**src/rtl/updown_ctr_bank.sv**
```systemverilog
// Bank of NCH debounced up/down counters with per-channel load, wrap/saturate mode
// and status flags. Raw inc/dec inputs are synchronised, debounced and edge-detected.
module updown_ctr_bank #(
   parameter int unsigned NCH       = 4,
   parameter int unsigned WIDTH     = 5,
   parameter int unsigned MAXVAL    = 22,
   parameter int unsigned WRAP      = 0,
   parameter int unsigned DB_CYCLES = 4
) (
   input  logic                   clk,
   input  logic                   reset,
   input  logic [NCH-1:0]         inc,
   input  logic [NCH-1:0]         dec,
   input  logic [NCH-1:0]         load,
   input  logic [WIDTH-1:0]       load_val,
   output logic [NCH*WIDTH-1:0]   count,
   output logic [NCH-1:0]         changed,
   output logic [NCH-1:0]         at_max,
   output logic [NCH-1:0]         at_zero
);

   localparam int unsigned NIN = 2 * NCH;
   localparam int unsigned CW  = $clog2(DB_CYCLES + 1);

   localparam logic [CW-1:0]    StabLast = CW'(DB_CYCLES - 1);
   localparam logic [WIDTH-1:0] MaxV     = WIDTH'(MAXVAL);
   localparam logic [WIDTH-1:0] ZeroV    = '0;
   localparam logic [WIDTH-1:0] OneV     = WIDTH'(1);

   // inc channels occupy the low half, dec channels the high half
   logic [NIN-1:0] raw;
   logic [NIN-1:0] sync1_q, sync2_q;
   logic [NIN-1:0] db_q, db_d, db_prev_q;
   logic [CW-1:0]  stab_q [NIN];
   logic [CW-1:0]  stab_d [NIN];
   logic [NIN-1:0] rise;
   logic [NCH-1:0] inc_ev, dec_ev;

   logic [WIDTH-1:0] cnt_q [NCH];
   logic [WIDTH-1:0] cnt_d [NCH];
   logic [NCH-1:0]   changed_q, changed_d;
   logic [WIDTH-1:0] load_clamped;

   assign raw          = {dec, inc};
   assign rise         = db_q & ~db_prev_q;
   assign inc_ev       = rise[NCH-1:0];
   assign dec_ev       = rise[NIN-1:NCH];
   assign load_clamped = (load_val > MaxV) ? MaxV : load_val;

   always_comb begin
      for (int j = 0; j < NIN; j++) begin
         stab_d[j] = stab_q[j];
         db_d[j]   = db_q[j];
         if (sync2_q[j] != db_q[j]) begin
            if (stab_q[j] == StabLast) begin
               db_d[j]   = ~db_q[j];
               stab_d[j] = '0;
            end else begin
               stab_d[j] = stab_q[j] + CW'(1);
            end
         end else begin
            stab_d[j] = '0;
         end
      end
   end

   always_comb begin
      changed_d = '0;
      for (int i = 0; i < NCH; i++) begin
         cnt_d[i] = cnt_q[i];
         if (load[i]) begin
            cnt_d[i] = load_clamped;
         end else if (inc_ev[i] && !dec_ev[i]) begin
            if (cnt_q[i] == MaxV) begin
               cnt_d[i] = (WRAP != 0) ? ZeroV : MaxV;
            end else begin
               cnt_d[i] = cnt_q[i] + OneV;
            end
         end else if (dec_ev[i] && !inc_ev[i]) begin
            if (cnt_q[i] == ZeroV) begin
               cnt_d[i] = (WRAP != 0) ? MaxV : ZeroV;
            end else begin
               cnt_d[i] = cnt_q[i] - OneV;
            end
         end
         changed_d[i] = (cnt_d[i] != cnt_q[i]);
      end
   end

   always_ff @(posedge clk) begin
      if (reset) begin
         sync1_q   <= '0;
         sync2_q   <= '0;
         db_q      <= '0;
         db_prev_q <= '0;
         changed_q <= '0;
         for (int j = 0; j < NIN; j++) begin
            stab_q[j] <= '0;
         end
         for (int i = 0; i < NCH; i++) begin
            cnt_q[i] <= '0;
         end
      end else begin
         sync1_q   <= raw;
         sync2_q   <= sync1_q;
         db_q      <= db_d;
         db_prev_q <= db_q;
         changed_q <= changed_d;
         for (int j = 0; j < NIN; j++) begin
            stab_q[j] <= stab_d[j];
         end
         for (int i = 0; i < NCH; i++) begin
            cnt_q[i] <= cnt_d[i];
         end
      end
   end

   always_comb begin
      count   = '0;
      at_max  = '0;
      at_zero = '0;
      for (int i = 0; i < NCH; i++) begin
         count[i*WIDTH +: WIDTH] = cnt_q[i];
         at_max[i]               = (cnt_q[i] == MaxV);
         at_zero[i]              = (cnt_q[i] == ZeroV);
      end
   end

   assign changed = changed_q;

endmodule

```
**config.mk**
```make
export PLATFORM = ihp-sg13g2
export DESIGN_NAME = updown_ctr_bank
export DESIGN_NICKNAME = d
export VERILOG_FILES = /design/src/rtl/updown_ctr_bank.sv
export SDC_FILE = /design/constraint.sdc
export NUM_CORES = 1
export LEC_CHECK = 0
export BUFFER_PORTS_ARGS = -buffer_cell sg13g2_buf_4
export CAP_MARGIN = 5
export CORE_MARGIN = 20
export CORE_UTILIZATION = 30
export CTS_CLUSTER_SIZE = 8
export DETAILED_ROUTE_END_ITERATION = 16
export SETUP_SLACK_MARGIN = 0.5
export SYNTH_ARGS = -nofsm -noshare
export SYNTH_HDL_FRONTEND = slang
export SYNTH_SLANG_ARGS = --single-unit
export TNS_END_PERCENT = 30
```
**constraint.sdc**
```tcl
create_clock -name clk -period 2.6 [get_ports clk]
set_clock_uncertainty 0.05 [all_clocks]
set_input_delay 0.26 -clock clk [delete_from_list [all_inputs] [get_ports clk]]
set_output_delay 0.26 -clock clk [all_outputs]
set_load 0.05 [all_outputs]
```
* Word-level counts from Yosys, hierarchy flattened
Memory sizes are Yosys's and may differ from the RTL's. Index checks and enable logic that the tools add are counted.
Word-level totals: flip-flop bits (word level) 36, bits in latches 0, RAM bits 44, bits in read-only memories 0, bits of input ports 19, memories 2
Memory list:
- stab_q | words 8, bits a word 3, read ports 8, clocked after Yosys merged registers in 0, write ports 8, line 34 | logic [CW-1:0] stab_q [NIN];
- cnt_q | words 4, bits a word 5, read ports 4, clocked after Yosys merged registers in 0, write ports 4, line 39 | logic [WIDTH-1:0] cnt_q [NCH];
Operators by class: add/subtract/negate cells 16, multiply operators 0, div/mod/pow operators 0, order comparisons 1, equality and inequality tests 24, shifts and indexed selects 0, muxes and demuxes 52, bitwise gates (word level) 22, reduce and logical (&&, ||, !) cells 28
Operators by type and width (count):
- 5-bit two-way mux | 25
- 3-bit two-way mux | 24
- 3-bit by 1-bit adder with 3-bit output (second input constant) | 8
- 3-bit by 2-bit == test with 1-bit output (second input constant) | 8
- 5-bit by 1-bit adder with 5-bit output (second input constant) | 4
- 5-bit == test (second input constant) | 4
- 5-bit zero test | 4
- 5-bit inequality test | 4
- 5-bit by 1-bit subtractor with 5-bit output (second input constant) | 4
- 2-bit AND reduction | 8
- 1-bit bitwise OR | 12
- 8-bit bitwise AND | 1
- 1-bit logical AND | 8
- 1-bit zero test | 8
- 1-bit inequality test | 8
- 1-bit NOT | 8
- 8-bit NOT | 1
- 5-bit > comparator (second input constant) | 1
- 1-bit two-way mux | 3

* Depth between registers and ports, before layout
Gate-level depths: netlist of the first run.
depth in word-level cells 8, depth in mapped cells 8, mapped depth without buffers 7

* Worst setup path before layout of the first run
Ideal clock, no wire load.
path kind register to register, from mem cnt_q[2][3], to reg changed_q[2] (netlist: changed[2]), setup time 0.126 ns, arrival 1.322 ns, path slack 1.102 ns, cell stages (with the launch flop) 7, buffers on the path 1, clock period less this slack 1.498 ns, path through dfrbpq_1 buf_2 nor4_2 or3_1 a21oi_1 o21ai_1 a21oi_2
RTL lines:
- start: declaration | line 39
- end signal: assignment | line 108 | changed_q <= changed_d;
- end: declaration | line 41 | logic [NCH-1:0] changed_q, changed_d;

==> results of run 1 <==
[worst max-delay path, cell delays in order (launching register included)]
cell	delay, ps
dfrbpq_1	270
buf_1	180
nand2_1	130
or2_1	160
nor2_1	70
buf_4	140
[flip-flops by register name (all words and copies together) (netlist names)]
| signal | cells |
|---|---|
| changed | 4 |
| sync2_q | 8 |
| db_prev_q | 8 |
| db_q | 8 |
| stab_q | 24 |
| sync1_q | 8 |
| cnt_q | 20 |
[worst max-delay path by stage]
stage,to,slack [ps],start,cells past startpoint
final,at_max[2],1050,cnt_q[2][2]$_SDFF_PP0_,5
after global routing,at_max[3],950,cnt_q[3][1]$_SDFF_PP0_,5
after CTS,at_max[2],1040,cnt_q[2][2]$_SDFF_PP0_,5
after detailed placement,changed[3]$_SDFF_PP0_,1030,load_val[4],9
after global placement,changed[3]$_SDFF_PP0_,1080,load_val[4],9
after floorplan,changed[2]$_SDFF_PP0_,1100,cnt_q[2][3]$_SDFF_PP0_,6
[per-layer routing]
layer	up-vias	part of all wire [%]	track usage, %
Metal1	2184	-	-
Metal2	1742	53	12.01
Metal3	83	44	7.785
Metal4	0	3.2	0.02015
Metal5	-	0	0
[per-stage QoR]
step / hold slack, ps / area (um^2) / setup slack, ps
after global placement: 197.7 / 9702 / 1080
after detailed placement: 199.4 / 9702 / 1033
after floorplan: 196.4 / 9145 / 1102
after CTS: 36.65 / 10450 / 1035
final: 62.69 / 10450 / 1053
after global routing: 31.62 / 10450 / 948.8
[power by group]
group	total [mW]	switching, mW	internal [mW]
Combinational	0.304	0.191	0.113
Clock	1.31	0.389	0.919
Sequential	1.74	0.0271	1.71
Total	3.35	0.606	2.74
[layout make-up]
cell class | instances | share of cell area [%]
Inverter | 21 | 1.146
Tie cell | 80 | 5.556
Timing Repair Buffer | 89 | 9.653
Sequential cell | 80 | 37.50
Clock buffer | 17 | 7.170
Multi-Input combinational cell | 410 | 38.98
[cells by family after synthesis]
family                    after synthesis
muxes                                   5
and+or+nand+nor                       251
AOI/OAI and AO/OA                     126
other                                   1
xor gates and xnor gates               28
buffers and inverters                  67
DFF                                    80
[synthesized netlist by cell type, types with 4 or more instances]
cell	count	share of area (%)
o21ai_1	39	4.1
buf_2	18	1.9
inv_1	18	1.1
nor2b_1	34	3.6
and2_1	7	0.74
buf_1	20	1.7
xnor2_1	25	4.2
nand2b_1	8	0.85
nand4_1	5	0.64
nand3b_1	4	0.59
a221oi_1	16	2.7
mux2_1	5	1.1
nor4_2	6	1.5
nor4_1	6	0.76
a22oi_1	13	1.6
dfrbpq_1	80	46
nand3_1	17	1.8
nand2_1	49	4.1
buf_4	5	0.85
a21oi_2	4	0.68
or2_1	8	0.85
nor3_1	39	4.1
nor2_1	49	4.1
a21oi_1	52	5.5
==> reports/qor.csv, run 1 <==
stage,metric,value,unit
cts,cts_tree,built,
critical_path,cp_max_fo,7,
synth,synthCells,558,
floorplan,die_w,209.0,um
placed_design,dp.cells,680,
critical_path,cp.arrival,1240,ps
synth,synth-seq-cells,80,
pwr,finalPower,3.350,mW
critical_path,r2r_start,db_q[2]$_SDFFE_PP0P_,
run,maxCapViolations,0,
cts,postCtsSetupRepairBufs,0,
final_layout,final_cells,697,
floorplan,die_h,209.0,um
drt,via_per_inst,5.752,
cts,cts_made_buffers,17,
floorplan,die-area,43690,um^2
synth,synth_cell_type_count,37,
synth,synth_comb_area_leader,simple AND/OR/NAND/NOR gates,
final_layout,n_antenna_cell,0,
cts,htree_levels,4,
outcome,violations,fanout limit,
cts,hold_buffers,0,
global_route,first_global_vias,4033,
hold_path,holdPathStages,2,
timing,worst_pin_slew,327.3,ps
critical_path,rr_endpoint,changed[2]$_SDFF_PP0_,
floorplan,io-pin-count,51,
outcome,status,"finished, violations left",
critical_path,critPathLaunchType,flop,
final_layout,nFillCells,1820,
global_route,gr-total-overflow,0,
timing,tns,0,ps
hold_path,hp-start,inc[1],
placed_design,port_buffers,50,
floorplan,n_tap_cell,0,
final_layout,most-common-layout-cells,"dfrbpq_1 (80), tiehi (80), a21oi_1 (52)",
cts,cts_max_path_buffers,2,
timing,drv_fanout,1,
drt,first_pass_iters,4,
final_layout,drive_gt1_share,13.06,%
final_layout,multiInputGateArea,4073,um^2
global_route,antenna_found_initial,0,
drt,wire_per_inst,22.14,um
global_route,grt_usage,4.837,%
pwr,cellPowerDensity,320.6,nW/um^2
final_layout,seqCellArea,3919,um^2
hold_path,worstHoldEndpoint,sync1_q[1]$_SDFF_PP0_,
timing,rsz0062_at_grt,no,
pwr,p_leak,1142,nW
drt,ant_nets,0,
critical_path,path_class,reg -> out,
timing,period_share,59.49,%
hold_path,holdCritPathClass,in -> reg,
drt,wirelength,15430,um
critical_path,crit_required,2290,ps
final_layout,nNetsFinal,718,
critical_path,critical_path.endpoint_type,output pin,
pwr,vdd_drop_max,2.779,mV
timing,timing.final.crit_period,1547,ps
synth,synth.area.mux_share,1.058,%
drt,wl_metal3,6786,um
timing,drv_slew,0,
floorplan,row_count,44,
timing,setup_viol,0,
final_layout,syn_to_final_growth,21.93,%
drt,via_count,4009,
synth,netlist_area,8571,um^2
global_route,grt_max_degree,17,
drt,wirelength_metal2,8145,um
floorplan,core_area,28020,um^2
synth,synth-xor-area-share,4.742,%
timing,clock.fmax,646.5,MHz
synth,yosysSeqAreaShare,45.73,%
synth,avgSynthCellArea,15.36,um^2
synth,synthSimpleGateAreaFrac,26.76,%
critical_path,r2r_cells,6,
cts,cts.sinks,80,
synth,synth_compound_area_share,14.96,%
drt,drt_iter0_drc,296,
timing,relSlewSlack,86.95,%
cts,clkLatencyLatePin,300,ps
global_route,grt_pass1_wl,24970,um
final_layout,utilization,37.30,%
synth,synth_ff_type,dfrbpq_1,
timing,hold_viol_final,0,
floorplan,initial_core_util,30.59,%
cts,root_buffer,buf_8,
synth,yosys_warnings,1,
cts,path_clk_slew,30,ps
critical_path,reg2reg_slack,1180,ps
placed_design,routabilityCongestion,0.5033,
drt,dr_wl_metal4,498,um
placed_design,dp_hpwl,11960,um
cts,cts_resized,0,
drt,drc,0,
No activity file was read; power rests on OpenSTA's default activity.
==> inputs of run 2 (changes only) <==
- clock period: 2.6 -> 1.4 ns (I/O delays scaled with it)
==> reports/qor.csv, run 2 (same netlist as run 1, synthesis figures left out) <==
stage,metric,value,unit,change
global_route,grt_usage,5.198,%,+0.36 points
cts,root_buffer,buf_8,,
final_layout,final_cells,796,,+14%
timing,hold_viol_final,0,,unchanged
outcome,status,"finished, violations left",,
pwr,vdd_drop_max,9.427,mV,+240%
final_layout,top_regs,"stab_q (24), cnt_q (20)",,
hold_path,holdCritPathClass,in -> reg,,
cts,cts.sinks,80,,unchanged
floorplan,io-pin-count,51,,unchanged
global_route,grt_max_degree,17,,unchanged
critical_path,cp.arrival,1350,ps,+110 ps
placed_design,dp.cells,688,,+1.2%
drt,wirelength,17320,um,+12%
drt,ant_nets,0,,unchanged
final_layout,largest_register_ffs,24,,unchanged
timing,timing.final.crit_period,1227,ps,
final_layout,most-common-layout-cells,"buf_1 (105), tiehi (80), dfrbpq_1 (53)",,
placed_design,dp_hpwl,12120,um,+1.3%
final_layout,top_register,stab_q,,
timing,drv_fanout,1,,unchanged
global_route,first_global_vias,4484,,+11%
critical_path,cp_max_fo,4,,-3
final_layout,n_antenna_cell,0,,unchanged
drt,wire_per_inst,21.76,um,-1.7%
floorplan,core_area,28020,um^2,unchanged
drt,first_pass_iters,4,,unchanged
floorplan,initial_core_util,30.59,%,unchanged
pwr,p_leak,1089,nW,-4.6%
floorplan,n_tap_cell,0,,unchanged
floorplan,row_count,44,,unchanged
timing,worst_pin_slew,302.7,ps,-24.55 ps
cts,htree_levels,4,,unchanged
final_layout,drive_gt1_share,21.23,%,+8.2 points
drt,via_per_inst,5.642,,-1.9%
cts,cts_made_buffers,17,,unchanged
critical_path,path_class,reg -> reg,,
drt,drc,0,,unchanged
cts,cts_max_path_buffers,2,,unchanged
pwr,cellPowerDensity,558.4,nW/um^2,+74%
placed_design,routabilityCongestion,0.5102,,+1.4%
cts,cts_tree,built,,
timing,setup_viol,0,,unchanged
global_route,grt_pass1_wl,26860,um,+7.6%
drt,drt_iter0_drc,253,,-15%
final_layout,nNetsFinal,804,,+12%
cts,path_clk_slew,30,ps,about the same
drt,via_count,4491,,+12%
timing,period_share,87.62,%,
critical_path,critical_path.endpoint_type,flop,,
global_route,antenna_found_initial,0,,unchanged
timing,rsz0062_at_grt,yes,,
run,maxCapViolations,0,,unchanged
critical_path,critPathLaunchType,flop,,
cts,clkLatencyLatePin,290,ps,about the same
final_layout,final_common_cell,buf_1,,
critical_path,crit_required,1520,ps,-770 ps
floorplan,die_h,209.0,um,unchanged
timing,drv_slew,0,,unchanged
final_layout,utilization,41.64,%,+4.3 points
global_route,gr-total-overflow,0,,unchanged
timing,tns,0,ps,unchanged
outcome,violations,fanout limit,,
timing,clock.fmax,815.2,MHz,
final_layout,syn_to_final_growth,36.13,%,
floorplan,die_w,209.0,um,unchanged
placed_design,port_buffers,50,,unchanged
timing,relSlewSlack,87.93,%,+0.98 points
floorplan,die-area,43690,um^2,unchanged
## run 2: cell types whose count changed in the layout (fill, tap and decap cells not counted), sizes merged
| cell | change |
|---|---|
| buf | +87 |
| dlygate4sd3 | +12 |
## run 2: timing repair
action,4_1_cts,5_1_grt
hold buffers,11,1
setup buffers,48,18
pin swaps,29,19
setup endpoints to repair,46,50
hold endpoints to repair,10,1
resized for setup,43,25
## run 2: layer usage
metal / wire [um] / global-route usage [%] / up-vias
Metal1: - / - / 2377
Metal2: 9499 / 13.03 / 1999
Metal3: 7316 / 8.282 / 113
Metal4: 501 / 0.01007 / 2
Metal5: 2 / 0 / -
## run 2: worst paths after layout
check | depth (start not counted) | endpoint | start | slack [ps]
worst max register to register | 7 | changed[3]$_SDFF_PP0_ | cnt_q[3][1]$_SDFF_PP0_ | 170
worst min register to register | 1 | sync2_q[0]$_SDFF_PP0_ | sync1_q[0]$_SDFF_PP0_ | 210
worst min-delay path | 3 | cnt_q[0][4]$_SDFF_PP0_ | load[0] | 30
worst max-delay path | 7 | changed[3]$_SDFF_PP0_ | cnt_q[3][1]$_SDFF_PP0_ | 170
## run 2: power breakdown
part,switching (mW),internal [mW]
clock,0.772,1.81
sequential,0.0452,3.19
combinational,0.401,0.295
## run 2: final cells by class
type / instances / area [um^2]
repair buffers: 175 / 1929
flip-flops and latches: 80 / 3968
tie cells: 80 / 580.6
clock buffers: 30 / 843.7
fillers: 1756 / 16350
inverters: 21 / 137.9
multi-input cells: 410 / 4209
## run 2: per-stage QoR
step	power (mW)	hold slack, ps	setup WS [ps]	instance area [um^2]
6_report	6.516	25.52	173.4	11670
2_1_floorplan	3.663	180.1	17.30	9230
3_5_place_dp	3.835	198.1	122.5	9809
3_3_place_gp	3.836	199.3	141.2	9809
5_1_grt	6.719	8.470	129.0	11670
4_1_cts	6.528	9.258	180.1	11390
## run 2: critical path, cell delays in order, from the launching register on
cell	delay [ps]
dfrbpq_2	190
or2_1	130
or4_1	220
buf_2	120
nand4_1	50
o21ai_1	80
nor4_2	180
a21oi_2	80
==> inputs of run 3 (changes only) <==
- clock period: 1.4 -> 1.3 ns (I/O delays scaled with it)
==> reports/qor.csv, run 3 (same netlist as run 1, synthesis figures left out) <==
stage,metric,value,unit,change
floorplan,n_tap_cell,0,,unchanged
final_layout,final_common_cell,buf_1,,
timing,hold_viol_final,0,,unchanged
pwr,vdd_drop_max,15.15,mV,+61%
final_layout,drive_gt1_share,21.31,%,+0.082 points
hold_path,holdPathStages,3,,unchanged
critical_path,critPathLaunchType,flop,,
final_layout,n_antenna_cell,0,,unchanged
cts,path_clk_slew,30,ps,about the same
timing,timing.final.crit_period,1192,ps,-34.20 ps
pwr,cellPowerDensity,599.3,nW/um^2,+7.3%
timing,worst_pin_slew,292.4,ps,-10.38 ps
placed_design,dp_hpwl,12210,um,+0.78%
critical_path,r2r_cells,7,,unchanged
critical_path,path_cells,"or2_1, or4_1, buf_1, a22oi_1, a21oi_1, o21ai_1, nor2_1",,
global_route,grt_pass1_wl,27240,um,+1.4%
floorplan,die_w,209.0,um,unchanged
cts,cts_made_buffers,17,,unchanged
drt,ant_nets,0,,unchanged
placed_design,port_buffers,50,,unchanged
cts,htree_levels,4,,unchanged
cts,cts_tree,built,,
pwr,internal_power,5.733,mW,+8.2%
drt,wirelength,17010,um,-1.8%
floorplan,die_h,209.0,um,unchanged
critical_path,critical_path.endpoint_type,flop,,
drt,via_count,4496,,+0.11%
final_layout,largest_register_ffs,24,,unchanged
critical_path,cp_max_fo,4,,unchanged
timing,rsz0062_at_grt,yes,,
pwr,sw_frac_of_total,18.72,%,+0.035 points
critical_path,worstSetupStartpoint,cnt_q[0][2]$_SDFF_PP0_,,
hold_path,holdCritPathClass,in -> reg,,
cts,cts.sinks,80,,unchanged
timing,tns,0,ps,unchanged
critical_path,rr_endpoint,cnt_q[0][0]$_SDFF_PP0_,,
drt,via_per_inst,5.571,,-1.3%
critical_path,cp.arrival,1310,ps,-40 ps
critical_path,reg2reg_slack,110,ps,-70 ps
global_route,first_global_vias,4505,,+0.47%
global_route,gr-total-overflow,0,,unchanged
critical_path,slowest_delay,230,ps,about the same
critical_path,r2r_start,cnt_q[0][2]$_SDFF_PP0_,,
pwr,finalPower,7.055,mW,+8.3%
pwr,seq_power_share,49.3,%,-0.3 points
final_layout,top_register,stab_q,,
final_layout,nNetsFinal,813,,+1.1%
final_layout,syn_to_final_growth,37.34,%,
critical_path,path_class,reg -> reg,,
global_route,antenna_found_initial,0,,unchanged
timing,drv_slew,0,,unchanged
run,maxCapViolations,0,,unchanged
drt,wire_per_inst,21.08,um,-3.1%
timing,period_share,91.73,%,+4.1 points
timing,relSlewSlack,88.34,%,+0.41 points
cts,root_buffer,buf_8,,
final_layout,top_regs,"stab_q (24), cnt_q (20)",,
pwr,switchingPower,1.321,mW,+8.5%
timing,setup_viol,0,,unchanged
final_layout,most-common-layout-cells,"buf_1 (108), tiehi (80), dfrbpq_1 (57)",,
floorplan,initial_core_util,30.59,%,unchanged
drt,drc,0,,unchanged
outcome,violations,fanout limit,,
outcome,status,"finished, violations left",,
timing,clock.fmax,838.6,MHz,+2.9%
timing,drv_fanout,1,,unchanged
floorplan,row_count,44,,unchanged
drt,first_pass_iters,4,,unchanged
floorplan,die-area,43690,um^2,unchanged
floorplan,core_area,28020,um^2,unchanged
critical_path,crit_required,1420,ps,-100 ps
global_route,grt_max_degree,17,,unchanged
floorplan,io-pin-count,51,,unchanged
critical_path,critPathCapture,cnt_q[0][0]$_SDFF_PP0_,,
cts,cts_max_path_buffers,2,,unchanged
global_route,grt_usage,5.288,%,+0.090 points
pwr,clkPwrFrac,39.9,%,+0.2 points
cts,clkLatencyLatePin,290,ps,about the same
drt,drt_iter0_drc,243,,-4.0%
placed_design,routabilityCongestion,0.5100,,about the same
pwr,p_comb_share,10.9,%,+0.2 points
pwr,p_leak,1090,nW,+0.11%
critical_path,worst_path_max_delay_cell,or4_1,,
-- run 3: layer usage --
metal,global-route usage [%],vias to the layer above,wire (um)
Metal1,-,2392,-
Metal2,13.05,1986,8901
Metal3,8.576,118,7423
Metal4,0.02015,0,686
Metal5,0,-,0
-- run 3: worst min path at each step --
stage	start	endpoint	slack, ps
floorplan	inc[0]	sync1_q[0]$_SDFF_PP0_	170
global placement	sync1_q[1]$_SDFF_PP0_	sync2_q[1]$_SDFF_PP0_	200
detailed placement	sync1_q[1]$_SDFF_PP0_	sync2_q[1]$_SDFF_PP0_	200
CTS	load[1]	cnt_q[1][1]$_SDFF_PP0_	10
global route	load[1]	cnt_q[1][1]$_SDFF_PP0_	30
finish	load[0]	cnt_q[0][2]$_SDFF_PP0_	20
-- run 3: layout make-up --
type	count	area, um^2
clock buffer	32	858.2
fill	1723	16250
inverter	21	136.1
multi-input combinational	410	4202
sequential	80	3961
tie	80	580.6
timing repair buffer	184	2034
-- run 3: per-stage QoR --
stage / setup slack, ps / cell area (um^2) / instances / hold WS [ps] / utilization, %
6_report: 107.6 / 11770 / 807 / 19.84 / 42.01
5_1_grt: 47.42 / 11770 / 807 / 27.36 / 42.01
4_1_cts: 107.8 / 11540 / 794 / 11.80 / 41.17
3_5_place_dp: 36.24 / 9918 / 701 / 198.0 / 35.39
3_3_place_gp: 48.52 / 9918 / 701 / 199.8 / 35.39
2_1_floorplan: -82.70 / 9230 / 637 / 170.1 / -
-- run 3: power by group through the flow --
stage               registers, mW  clock network (mW)  logic [mW]
floorplan                    3.57                   0       0.380
global placement             3.51                   0       0.633
detailed placement           3.51                   0       0.630
CTS                          3.47                2.87       0.741
global route                 3.48                2.99       0.837
finish                       3.47                2.81       0.768
-- run 3: worst max-delay path, delay by kind of cell, from the launching register on --
family | cells | cell delay (ps)
buffers and inverters | 1 | 90
DFF | 1 | 190
and+or+nand+nor | 3 | 390
AOI/OAI and AO/OA | 3 | 360
-- run 3: repair_timing --
item / in CTS / in global routing
pin swaps: 20 / 34
hold endpoints to repair: 13 / 0
setup buffers: 47 / 13
hold buffers: 14 / 0
setup endpoints to repair: 54 / 59
resized for setup: 34 / 30
